File: src/rtl/dmem_bridge.sv
// MEM-stage data-memory bridge: turns one pipeline access into one req/ack bus transaction,
// with byte-lane steering, load extraction, stall generation and misalign/timeout reporting.
module dmem_bridge #(
    parameter int TIMEOUT = 16,
    parameter int CNT_W   = 8
) (
    input  logic        clk,
    input  logic        rst,
    input  logic        mreq,
    input  logic        write,
    input  logic [1:0]  byte_size,
    input  logic [31:0] addr,
    input  logic [31:0] wdata,
    output logic        stall,
    output logic [31:0] rdata,
    output logic        err,
    output logic        bus_req,
    output logic        bus_we,
    output logic [31:0] bus_addr,
    output logic [3:0]  bus_be,
    output logic [31:0] bus_wdata,
    input  logic        bus_ack,
    input  logic [31:0] bus_rdata
);

    typedef enum logic [1:0] {IDLE, REQ, DONE} state_t;

    localparam logic [CNT_W-1:0] LAST_COUNT = CNT_W'(TIMEOUT - 1);

    state_t            state;
    state_t            state_next;
    logic              is_byte;
    logic              is_half;
    logic              misaligned;
    logic              timed_out;
    logic              err_pending;
    logic [1:0]        lane;
    logic [1:0]        size;
    logic [CNT_W-1:0]  count;
    logic [3:0]        be_calc;
    logic [31:0]       wdata_calc;
    logic [31:0]       shifted;
    logic [31:0]       load_data;

    // Lane steering for the incoming request; size 2'b11 falls through to word.
    always_comb begin
        is_byte    = (byte_size == 2'b10);
        is_half    = (byte_size == 2'b01);
        be_calc    = 4'b1111;
        wdata_calc = wdata;
        misaligned = (addr[1:0] != 2'b00);
        if (is_byte) begin
            be_calc    = 4'b0001 << addr[1:0];
            wdata_calc = {4{wdata[7:0]}};
            misaligned = 1'b0;
        end else if (is_half) begin
            be_calc    = addr[1] ? 4'b1100 : 4'b0011;
            wdata_calc = {2{wdata[15:0]}};
            misaligned = addr[0];
        end
    end

    // Halves are always lane-aligned, so one shift by 8*lane serves bytes and halves.
    always_comb begin
        shifted   = bus_rdata >> {lane, 3'b000};
        load_data = bus_rdata;
        if (size == 2'b10)
            load_data = {24'h0, shifted[7:0]};
        else if (size == 2'b01)
            load_data = {16'h0, shifted[15:0]};
    end

    assign timed_out = (TIMEOUT != 0) && (count == LAST_COUNT) && !bus_ack;

    always_ff @(posedge clk or negedge rst) begin
        if (!rst)
            state <= IDLE;
        else
            state <= state_next;
    end

    always_comb begin
        state_next = state;
        case (state)
            IDLE: if (mreq) state_next = misaligned ? DONE : REQ;
            REQ:  if (bus_ack || timed_out) state_next = DONE;
            DONE: state_next = IDLE;
            default: state_next = IDLE;
        endcase
    end

    // Reset gates stall so the pipeline is released the instant reset lands mid-access.
    always_comb begin
        stall = rst && (((state == IDLE) && mreq) || (state == REQ));
        err   = (state == DONE) && err_pending;
    end

    always_ff @(posedge clk or negedge rst) begin
        if (!rst) begin
            bus_req     <= 1'b0;
            bus_we      <= 1'b0;
            bus_addr    <= 32'h0;
            bus_be      <= 4'h0;
            bus_wdata   <= 32'h0;
            rdata       <= 32'h0;
            err_pending <= 1'b0;
            lane        <= 2'b00;
            size        <= 2'b00;
            count       <= '0;
        end else begin
            case (state)
                IDLE: begin
                    if (mreq && misaligned) begin
                        err_pending <= 1'b1;
                        rdata       <= 32'h0;
                    end else if (mreq) begin
                        bus_req     <= 1'b1;
                        bus_we      <= write;
                        bus_addr    <= {addr[31:2], 2'b00};
                        bus_be      <= be_calc;
                        bus_wdata   <= wdata_calc;
                        lane        <= addr[1:0];
                        size        <= byte_size;
                        count       <= '0;
                        err_pending <= 1'b0;
                    end
                end
                REQ: begin
                    if (bus_ack) begin
                        bus_req <= 1'b0;
                        bus_we  <= 1'b0;
                        if (!bus_we)
                            rdata <= load_data;
                    end else if (timed_out) begin
                        bus_req     <= 1'b0;
                        bus_we      <= 1'b0;
                        err_pending <= 1'b1;
                        rdata       <= 32'h0;
                    end else begin
                        count <= count + CNT_W'(1);
                    end
                end
                default: ;
            endcase
        end
    end

endmodule

File: config.mk
export PLATFORM = ihp-sg13g2
export DESIGN_NAME = dmem_bridge
export DESIGN_NICKNAME = d
export VERILOG_FILES = /design/src/rtl/dmem_bridge.sv
export SDC_FILE = /design/constraint.sdc
export NUM_CORES = 1
export LEC_CHECK = 0
export BUFFER_PORTS_ARGS = -buffer_cell sg13g2_buf_2
export CAP_MARGIN = 20
export CORE_AREA = 20 20 195 198
export DETAILED_ROUTE_END_ITERATION = 6
export DIE_AREA = 0 0 215 218
export PLACE_DENSITY = 0.64
export SLEW_MARGIN = 20
export SYNTH_ARGS = -nofsm -noshare
export SYNTH_HDL_FRONTEND = slang
export SYNTH_SLANG_ARGS = --single-unit
File: constraint.sdc
create_clock -name clk -period 3.21 [get_ports clk]
set_input_delay 0.321 -clock clk [delete_from_list [all_inputs] [get_ports clk]]
set_output_delay 0.321 -clock clk [all_outputs]
set_load 0.05 [all_outputs]
# Word-level counts from Yosys, hierarchy flattened
# Cells that the tools add are included.
# totals
wordCells	85
ff_bits	115
in_bits	103
output_inout_bits	104
# op_classes
n_addsub	1
mux	36
n_reduce_logical	17
bitwise_logic	1
eq_ne	17
shifts	2
# op_table
operator	n
32-bit 2-to-1 mux	8
32-bit case mux with 2 select lines	1
8-bit 2-to-1 mux	4
32-bit by 5-bit >> shifter with 16-bit output	1
8-bit case mux with 2 select lines	1
1-bit 2-to-1 mux	12
4-bit 2-to-1 mux	3
2-bit != test (second input constant)	6
4-bit AND reduction	3
8-bit by 1-bit adder with 8-bit output (second input constant)	1
8-bit by 4-bit == test with 1-bit output (second input constant)	1
2-bit by 1-bit == test with 1-bit output (second input constant)	3
2-bit == test (second input constant)	3
2-bit 2-to-1 mux	3
3-bit != test (second input constant)	2
1-bit case mux with 2 select lines	3
1-bit logical AND	5
5-bit AND reduction	1
2-bit case mux with 2 select lines	1
2-bit nonzero test	2
1-bit by 2-bit << shifter with 4-bit output (first input constant)	1
3-bit by 2-bit != test with 1-bit output (second input constant)	1
3-bit AND reduction	1
2-bit logical NOT	1
5 further kinds	6

# Longest topological paths before layout
# Gate-level depths: netlist (run 1).
# logic_depth
depth_word	6
ltp_mapped	9

# Worst setup path after synthesis (run 1)
# No wires, ideal clock.
# synth_path
path_kind	input-to-reg
start	input port byte_size[1]
end	register size[0]
path_slack_ns	1.884
path_stages	8
t_arrival_ns	1.204
path_cell_list	buf_2 nand2b_1 a21oi_1 o21ai_1 buf_2 buf_2 buf_2 mux2_1
# synth_via
elab_chain_cells	6
elab_cells_between_ends	7
# synth_rtl
item	line_no	rtl
start, declared	11	input logic [1:0] byte_size,
2-bit by 1-bit == test with 1-bit output	48	is_half = (byte_size == 2'b01);
1-bit 2-to-1 mux	56	end else if (is_half) begin
1-bit 2-to-1 mux *	52	if (is_byte) begin
1-bit logical AND *	113	if (mreq && misaligned) begin
1-bit NOT (no line) *	n/a	
3-bit AND reduction (no line) *	n/a	
end signal, assigned	123	size <= byte_size;
end, declared	38	logic [1:0] size;
# Every way passes the cells marked *; elsewhere a longest branch is shown, timed or not.
# A chain may end at the register's enable or synchronous reset.

# Worst setup path in the final report (run 1)
# layout_path
start	register count[2]
end	register rdata[27]
# layout_via
elab_chain_cells	4
# layout_rtl
item	line_no	rtl
start, declared	39	logic [CNT_W-1:0] count;
start signal, assigned	140	count <= count + CNT_W'(1);
8-bit by 4-bit == test with 1-bit output	73	assign timed_out = (TIMEOUT != 0) && (count == LAST_COUNT) && !bus_ack;
1-bit logical AND	73	
3-bit != test (no line)	n/a	
4-bit AND reduction (no line)	n/a	
end signal, assigned	133	rdata <= load_data;
end, declared	15	output logic [31:0] rdata,
# Every way passes these cells.

==> flow_metrics.py, run 1 <==
metrics = {
    "floorplan": {
        "core_um2": 30380,
        "initial_core_util_pct": 34.62,
        "rows": 46,
        "die_h_um": 218,
        "die_w_um": 215,
        "dieArea_um2": 46870,
        "io_pins": 207,
        "num_tap_cells": 0,
    },
    "layout": {
        "final_layout_size_suffix_gt1_share_pct": 30.60,
        "final_common_cell": "buf_2",
        "layout_common_cells": "204 x buf_2, 115 x dfrbpq_1, 95 x mux2_1, 59 x o21ai_1, 58 x buf_1",
        "multi_input_area_um2": 4264,
        "nFillCells": 1818,
        "ff_latch_area_um2": 5634,
        "fin_nets": 932,
        "num_antenna_cells": 0,
        "synthToLayoutAreaGrowth_pct": 32.18,
    },
    "run_status": {
        "violations": "fanout limit",
        "outcome": "complete, but fails checks",
    },
    "routing": {
        "postRouteAntennaNets": 0,
        "routed-wl-metal3_um": 12170,
        "metal2_length_um": 12940,
        "wl_metal4_um": 209,
        "drcViolationCount": 0,
        "vias_per_cell": 5.668,
        "drt_first_pass_iters": 4,
        "first_iter_violations": 219,
        "wl_per_cell_um": 30.13,
        "wl_um": 25310,
        "vias": 4761,
    },
    "critical_path": {
        "crit_type": "reg -> reg",
        "crit_required_ns": 3.45,
        "reg2reg_slack_ns": 1.34,
        "start_kind": "flip-flop",
        "r2r-end": "rdata[27]$_DFFE_PN0P_",
        "rr_startpoint": "count[2]$_DFFE_PN0P_",
        "startpoint": "count[2]$_DFFE_PN0P_",
        "cp-end-kind": "flip-flop",
        "worstPathArrival_ns": 2.12,
        "crit_fanout": 8,
        "ff2ff_path_depth": 7,
    },
    "cts": {
        "cts_buffers": 49,
        "insertion_delay_ns": 0.37,
        "cts_resized": 0,
        "holdBufCountCts": 0,
        "htree_levels": 5,
        "cts-root-buf": "buf_8",
        "clockBufferDepth": 3,
        "cts_tree": "built",
        "cts_sinks": 115,
        "post-cts-setup-buffers": 0,
        "clk_pin_slew_ns": 0.02,
    },
    "global_route": {
        "grt_pass1_vias": 5047,
        "grt_max_degree": 17,
        "grt_overflow": 0,
        "track_usage_pct": 7.072,
        "grt_pass1_wl_um": 36960,
        "antenna_found_initial": 0,
    },
    "placement": {
        "gp_congestion": 0.5720,
        "dp_slack_ns": 1.195,
        "dpl.hpwl_um": 20610,
        "io_buffers": 204,
    },
    "synthesis": {
        "synth_area_um2": 10520,
        "synth.ff_latch_count": 115,
        "yosys.cell_types.count": 30,
        "yosys_warnings": 1,
        "yosys.area.top_type": "dfrbpq_1",
        "yosysTopAreaCellShare_pct": 53.57,
        "ys_seq_area_share_pct": 53.57,
        "netlist_top_cells_area": "dfrbpq_1 54%, mux2_1 16%, o21ai_1 5.1%, nand2_1 3.5%, nand2b_1 2.3%",
        "syn_area_per_cell_um2": 18.85,
        "postSynthCellCount": 558,
    },
    "sta": {
        "hold_viol": 0,
        "worst_pin_slew_ns": 0.6481,
        "timing.final.crit_share_pct": 58.28,
        "setup_violations": 0,
        "finalCriticalPeriod_ns": 1.871,
        "setup_slack_ns": 1.339,
        "rsz0062_at_grt": "no",
        "holdWs_ns": 0.1498,
        "finalSetupTns_ns": 0,
        "finClkSkew_ns": 0.006867,
        "finalMaxSlewViolations": 0,
        "fanout_violations": 1,
        "slew_headroom_pct": 74.15,
        "fmax_mhz": 534.5,
    },
    "worst_hold_path": {
        "worst_hold_path.endpoint": "bus_addr[13]$_DFFE_PN0P_",
        "holdCritPathClass": "in -> reg",
        "worstHoldPathCells": 2,
        "hold_start": "addr[13]",
    },
    "power_and_ir_drop": {
        "power_density_nw_per_um2": 539.8,
        "ir_drop_v": 0.007576,
        "p_leak_nw": 1130,
    },
    "run": {
        "cap_violations": 0,
    },
}
[how the worst max path moves through the flow]
stage / to / depth (start not counted)
after floorplan: size[0]$_DFFE_PN0P_ / 8
after global placement: rdata[25]$_DFFE_PN0P_ / 8
after detailed placement: bus_addr[29]$_DFFE_PN0P_ / 8
after CTS: rdata[27]$_DFFE_PN0P_ / 7
after global routing: rdata[27]$_DFFE_PN0P_ / 7
final: rdata[27]$_DFFE_PN0P_ / 7
[logic make-up (layout without fill, tap and decap cells)]
group	after synthesis	after routing	share of synthesized area, %
compound gates	94	94	8.696
xor+xnor	1	1	0.1380
buf+inv	69	350	5.814
flops	115	115	53.57
mux	95	95	16.39
other cells	1	2	0.06901
simple gates	183	183	15.32
[layout make-up]
class,count,share of cell area [%]
Inverter,26,1.018
Clock buffer,49,10.82
Tie cell,2,0.1044
Multi-Input combinational cell,373,30.67
Sequential cell,115,40.53
Timing Repair Buffer,262,16.34
Clock inverter,13,0.5091
[report_power, final]
group	switching, mW	internal [mW]
Combinational	1.59	0.877
Sequential	0.222	2.76
Clock	0.573	1.49
Total	2.38	5.12
[registers in the layout, summed over array words and instances, names as in the netlist, 2 cells and up]
signal     cells
count          8
bus_addr      30
bus_wdata     32
size           2
rdata         32
bus_be         4
state          2
lane           2
[critical path, stage by stage, from the launching register on]
cell and delay [ns]:
dfrbpq_1 0.20, nand4_1 0.29, nor4_2 0.19, a21oi_2 0.13, nand3b_1 0.32, buf_1 0.25, buf_1 0.20, mux2_1 0.17
[cells in the mapped netlist (all sizes together)]
library cell and number:
inv 26, nand4 4, nor4 5, and2 25, dfrbpq 115, xor2 1
or2 2, nand2 51, or4 2, mux2 95, a21o 2, a221oi 8
nor2b 25, nor3 17, nand3b 1, nor2 5, or3 1, a21oi 25
tielo 1, and3 1, nand2b 27, nand3 17, buf 43, o21ai 59
[stage by stage]
stage | cells | instance area (um2) | util (%) | total power, mW
2_1_floorplan | 559 | 10520 | - | 4.795
3_3_place_gp | 778 | 12330 | 40.57 | 5.469
3_5_place_dp | 778 | 12330 | 40.57 | 5.484
4_1_cts | 840 | 13900 | 45.75 | 7.557
5_1_grt | 840 | 13900 | 45.75 | 7.819
6_report | 840 | 13900 | 45.75 | 7.504
[metal layers]
layer   vias to the layer above  global-route usage [%]  share of wire [%]
Metal1                     2562                       -                  -
Metal3                       45                   12.19                 48
Metal2                     2154                   16.44                 51
Metal4                        0                 0.02791               0.83
Metal5                        -                       0                  0
No activity file was read; power rests on OpenSTA's default activity.
==> run 2: changes to the inputs <==
--- a/config.mk
+++ b/config.mk
@@ -10,7 +10,7 @@
 export CORE_AREA = 20 20 195 198
 export DETAILED_ROUTE_END_ITERATION = 6
 export DIE_AREA = 0 0 215 218
-export PLACE_DENSITY = 0.64
+export PLACE_DENSITY = 0.66
 export SLEW_MARGIN = 20
 export SYNTH_ARGS = -nofsm -noshare
 export SYNTH_HDL_FRONTEND = slang
==> constraint.sdc (replaced) <==
create_clock -name clk -period 1.71 [get_ports clk]
set_input_delay 0.171 -clock clk [delete_from_list [all_inputs] [get_ports clk]]
set_output_delay 0.171 -clock clk [all_outputs]
set_load 0.05 [all_outputs]
==> flow_metrics.py, run 2 (same netlist as run 1, synthesis figures left out) <==
metrics = {
    "critical_path": {
        "cp_num_buf_inv": 2,
        "crit_type": "reg -> reg",
        "cp-end-kind": "flip-flop",
        "start_kind": "flip-flop",
        "critical_path.slowest_cell": "nand4_1",
        "rr_startpoint": "count[1]$_DFFE_PN0P_",
        "startpoint": "count[1]$_DFFE_PN0P_",
        "worstPathCellList": "nand4_1, nor4_2, a21oi_2, nand3b_1, buf_4, buf_1, mux2_1",
        "crit_required_ns": 1.95,
        "crit_fanout": 8,
        "worstPathArrival_ns": 1.77,
        "worst_path_largest_cell_delay_ns": 0.28,
        "crit_family": "simple AND/OR/NAND/NOR gates",
    },
    "floorplan": {
        "die_h_um": 218,
        "io_pins": 207,
        "die_w_um": 215,
        "num_tap_cells": 0,
        "rows": 46,
        "initial_core_util_pct": 34.62,
        "dieArea_um2": 46870,
        "core_um2": 30380,
    },
    "layout": {
        "num_antenna_cells": 0,
        "top_regs": "bus_wdata x32, rdata x32, bus_addr x30",
        "synthToLayoutAreaGrowth_pct": 38.61,
        "layout_common_cells": "211 x buf_2, 115 x dfrbpq_1, 95 x mux2_1, 61 x buf_1, 59 x o21ai_1",
        "fin_nets": 978,
        "final_common_cell": "buf_2",
        "final_layout_size_suffix_gt1_share_pct": 30.14,
    },
    "global_route": {
        "metal3_usage_pct": 12.77,
        "metal4_usage_pct": 0.08374,
        "grt_pass1_wl_um": 38740,
        "antenna_found_initial": 0,
        "grt_overflow": 0,
        "busiest_layer": "Metal2",
        "grt_pass1_vias": 5308,
        "track_usage_pct": 7.472,
        "grt_util_metal2_pct": 17.46,
        "grt_max_degree": 17,
    },
    "run": {
        "cap_violations": 0,
    },
    "routing": {
        "wl_um": 26600,
        "wl_per_cell_um": 30.02,
        "first_iter_violations": 223,
        "postRouteAntennaNets": 0,
        "vias": 4964,
        "vias_per_cell": 5.603,
        "drt_first_pass_iters": 4,
        "drcViolationCount": 0,
    },
    "power_and_ir_drop": {
        "ir_drop_v": 0.006638,
        "p_leak_nw": 1105,
        "power_density_nw_per_um2": 976.5,
    },
    "sta": {
        "finalSetupTns_ns": 0,
        "finalCriticalPeriod_ns": 1.528,
        "worst_pin_slew_ns": 0.4502,
        "rsz0062_at_grt": "no",
        "slew_headroom_pct": 82.04,
        "timing.final.crit_share_pct": 89.34,
        "finalMaxSlewViolations": 0,
        "setup_slack_ns": 0.1823,
        "finClkSkew_ns": 0.005523,
        "fanout_violations": 1,
        "fmax_mhz": 654.6,
        "hold_viol": 0,
        "setup_violations": 0,
    },
    "cts": {
        "clockBufferDepth": 3,
        "cts_sinks": 115,
        "cts-root-buf": "buf_8",
        "insertion_delay_ns": 0.36,
        "cts_buffers": 49,
        "clk_pin_slew_ns": 0.02,
        "htree_levels": 5,
        "post-cts-setup-buffers": 0,
        "cts_tree": "built",
    },
    "placement": {
        "dp_slack_ns": 0.2194,
        "io_buffers": 204,
        "dpl.hpwl_um": 20880,
        "gp_congestion": 0.5790,
    },
    "run_status": {
        "violations": "fanout limit",
        "outcome": "complete, but fails checks",
    },
    "worst_hold_path": {
        "hold_start": "wdata[19]",
        "holdCritPathClass": "in -> reg",
    },
}
==> run 2: routing by layer <==
layer   wire (um)  share of wire [%]  vias up
Metal1          -                  -     2651
Metal2      13590                 51     2228
Metal3      12510                 47       83
Metal4        471                1.8        2
Metal5         20              0.075        -
==> run 2: final timing paths <==
check                                            end  slack, ns  depth (start not counted)
max                            rdata[28]$_DFFE_PN0P_       0.18                          7
min                        bus_wdata[19]$_DFFE_PN0P_       0.02                          3
max reg2reg                    rdata[28]$_DFFE_PN0P_       0.18                          7
min reg2reg                bus_wdata[19]$_DFFE_PN0P_       0.28                          2
max in group asynchronous   bus_addr[19]$_DFFE_PN0P_       1.10                          4
min in group asynchronous       rdata[3]$_DFFE_PN0P_       0.17                          2
==> run 2: what timing repair did <==
item	in CTS	in global routing
hold buffers	31	2
hold endpoints to repair	31	2
resized for setup	0	0
==> run 2: report_power, final <==
group / total [mW] / internal [mW] / switching [mW]
clock network: 3.89 / 2.79 / 1.10
logic: 4.76 / 1.73 / 3.03
registers: 5.59 / 5.17 / 0.417
total: 14.2 / 9.69 / 4.54
==> run 2: worst reg2reg max path: cells and delay by family (launching register included) <==
family	cells	stage delay, ns
DFF	1	0.22
and+or+nand+nor	3	0.59
AOI/OAI and AO/OA	1	0.12
muxes	1	0.18
buffers and inverters	2	0.30
==> run 2: cell type report <==
cell class	count	area (um2)
multi-input combinational	373	4264
timing repair buffer	308	2948
tie	2	14.52
clock inverter	13	70.76
sequential	115	5634
fill	1762	15800
clock buffer	49	1504
inverter	26	141.5
==> run 2: through the flow <==
step,hold slack [ns],instance area [um2],power [mW],instances,utilization [%]
5_1_grt,0.005620,14580,14.86,886,47.98
2_1_floorplan,0.2680,10520,9.002,559,-
6_report,0.01751,14580,14.23,886,47.98
4_1_cts,0.001024,14540,14.31,884,47.87
3_3_place_gp,0.2713,12460,10.29,791,41.02
3_5_place_dp,0.2754,12460,10.34,791,41.02
==> run 3: changes to the inputs <==
--- a/config.mk
+++ b/config.mk
@@ -7,11 +7,12 @@
 export LEC_CHECK = 0
 export BUFFER_PORTS_ARGS = -buffer_cell sg13g2_buf_2
 export CAP_MARGIN = 20
-export CORE_AREA = 20 20 195 198
+export CORE_AREA = 20 20 215 180
 export DETAILED_ROUTE_END_ITERATION = 6
-export DIE_AREA = 0 0 215 218
+export DIE_AREA = 0 0 235 200
 export PLACE_DENSITY = 0.66
 export SLEW_MARGIN = 20
 export SYNTH_ARGS = -nofsm -noshare
 export SYNTH_HDL_FRONTEND = slang
 export SYNTH_SLANG_ARGS = --single-unit
+export TNS_END_PERCENT = 5
==> flow_metrics.py, run 3 (same netlist as run 1, synthesis figures left out) <==
metrics = {
    "run_status": {
        "outcome": "complete, but fails checks",
        "violations": "fanout limit",
    },
    "critical_path": {
        "crit_required_ns": 1.96,
        "cp-end-kind": "flip-flop",
        "worstPathArrival_ns": 1.69,
        "crit_type": "reg -> reg",
        "start_kind": "flip-flop",
        "crit_fanout": 6,
    },
    "cts": {
        "post-cts-setup-buffers": 0,
        "clockBufferDepth": 3,
        "cts-root-buf": "buf_8",
        "cts_tree": "built",
        "htree_levels": 5,
        "cts_resized": 0,
        "insertion_delay_ns": 0.36,
        "cts_sinks": 115,
        "clk_pin_slew_ns": 0.02,
        "cts_buffers": 49,
    },
    "global_route": {
        "grt_pass1_vias": 5339,
        "grt_max_degree": 17,
        "antenna_found_initial": 0,
        "track_usage_pct": 7.468,
        "grt_pass1_wl_um": 39020,
        "grt_overflow": 0,
    },
    "power_and_ir_drop": {
        "ir_drop_v": 0.009833,
        "fin_total_pwr_mw": 14.21,
        "p_leak_nw": 1091,
        "power_density_nw_per_um2": 978.7,
    },
    "sta": {
        "finalCriticalPeriod_ns": 1.446,
        "timing.final.crit_share_pct": 84.57,
        "finalMaxSlewViolations": 0,
        "fmax_mhz": 691.5,
        "finalSetupTns_ns": 0,
        "worst_pin_slew_ns": 0.4356,
        "hold_viol": 0,
        "fanout_violations": 1,
        "slew_headroom_pct": 82.63,
        "setup_violations": 0,
        "finClkSkew_ns": 0.005696,
        "rsz0062_at_grt": "no",
    },
    "routing": {
        "metal2_length_um": 14270,
        "postRouteAntennaNets": 0,
        "first_iter_violations": 199,
        "wl_per_cell_um": 30.33,
        "wl_um": 26820,
        "wl_metal4_um": 391,
        "drcViolationCount": 0,
        "routed-wl-metal3_um": 12130,
        "drt_first_pass_iters": 4,
        "vias": 4994,
        "vias_per_cell": 5.649,
    },
    "layout": {
        "layout_common_cells": "211 x buf_2, 115 x dfrbpq_1, 95 x mux2_1, 64 x buf_1, 59 x o21ai_1",
        "final_common_cell": "buf_2",
        "final_cells": 884,
        "final_layout_size_suffix_gt1_share_pct": 29.98,
        "nFillCells": 1748,
        "synthToLayoutAreaGrowth_pct": 38.08,
        "fin_nets": 976,
        "num_antenna_cells": 0,
        "stdcell_area_um2": 14520,
        "top_regs": "bus_wdata x32, rdata x32, bus_addr x30",
    },
    "floorplan": {
        "rows": 41,
        "die_w_um": 235,
        "die_h_um": 200,
        "num_tap_cells": 0,
        "core_um2": 30130,
        "io_pins": 207,
        "dieArea_um2": 47000,
        "initial_core_util_pct": 34.91,
    },
    "placement": {
        "gp_congestion": 0.5381,
        "place_area_um2": 12460,
        "io_buffers": 204,
        "dpl.hpwl_um": 21290,
        "dp.cells": 792,
    },
    "run": {
        "cap_violations": 0,
    },
    "worst_hold_path": {
        "holdCritPathClass": "in -> reg",
    },
}
-- run 3: cell types whose count changed in the layout (fill, tap and decap cells not counted), sizes merged --
cell         previous run  this run
buf                   324       325
dlygate4sd3            33        30
-- run 3: stage by stage --
| step | worst slack (ns) | utilization, % | hold WS [ns] |
|---|---|---|---|
| CTS | 0.2607 | 48.14 | 0.0005918 |
| floorplan | 0.4717 | - | 0.2680 |
| global placement | 0.2764 | 41.34 | 0.2727 |
| global route | 0.1465 | 48.20 | 0.01146 |
| finish | 0.2638 | 48.20 | 0.02475 |
| detailed placement | 0.2670 | 41.34 | 0.2793 |
-- run 3: critical path, stage by stage (launching register included) --
cell and delay [ns]:
dfrbpq_1 0.20, nand4_1 0.19, nor4_2 0.18, a21oi_2 0.13, nand3b_1 0.13, buf_1 0.17, buf_1 0.18, mux2_1 0.16
-- run 3: path summary, 6_finish.rpt --
kind                                           startpoint                        end  slack [ns]  cells past startpoint
worst max register to register       count[2]$_DFFE_PN0P_      rdata[18]$_DFFE_PN0P_        0.26                      7
worst min-delay path                                write         bus_we$_DFFE_PN0P_        0.02                      3
max in group asynchronous                             rst   bus_addr[29]$_DFFE_PN0P_        1.10                      3
worst min register to register  bus_wdata[24]$_DFFE_PN0P_  bus_wdata[24]$_DFFE_PN0P_        0.28                      2
worst max-delay path                 count[2]$_DFFE_PN0P_      rdata[18]$_DFFE_PN0P_        0.26                      7
min in group asynchronous                             rst      rdata[27]$_DFFE_PN0P_        0.07                      1
-- run 3: per-layer routing --
layer / up-vias / global-route usage, % / share of wire [%]
Metal1: 2637 / - / -
Metal2: 2277 / 17.81 / 53
Metal3: 76 / 12.57 / 45
Metal4: 4 / 0.07565 / 1.5
Metal5: - / 0 / 0.089
-- run 3: timing repair --
action | in CTS | in global routing
hold buffers | 29 | 1
endpoints found under the setup margin | 0 | 0
hold endpoints to repair | 29 | 1
-- run 3: area by class of cell --
cell class / count / area, um2 / share of cell area [%]
tie: 2 / 14.52 / 0.09996
clock buffer: 49 / 1504 / 10.36
clock inverter: 13 / 70.76 / 0.4873
inverter: 26 / 141.5 / 0.9746
sequential: 115 / 5634 / 38.80
timing repair buffer: 306 / 2892 / 19.92
multi-input combinational: 373 / 4264 / 29.36
-- run 3: report_power, final --
group,internal (mW),switching [mW]
sequential,5.17,0.405
clock,2.79,1.08
combinational,1.72,3.03
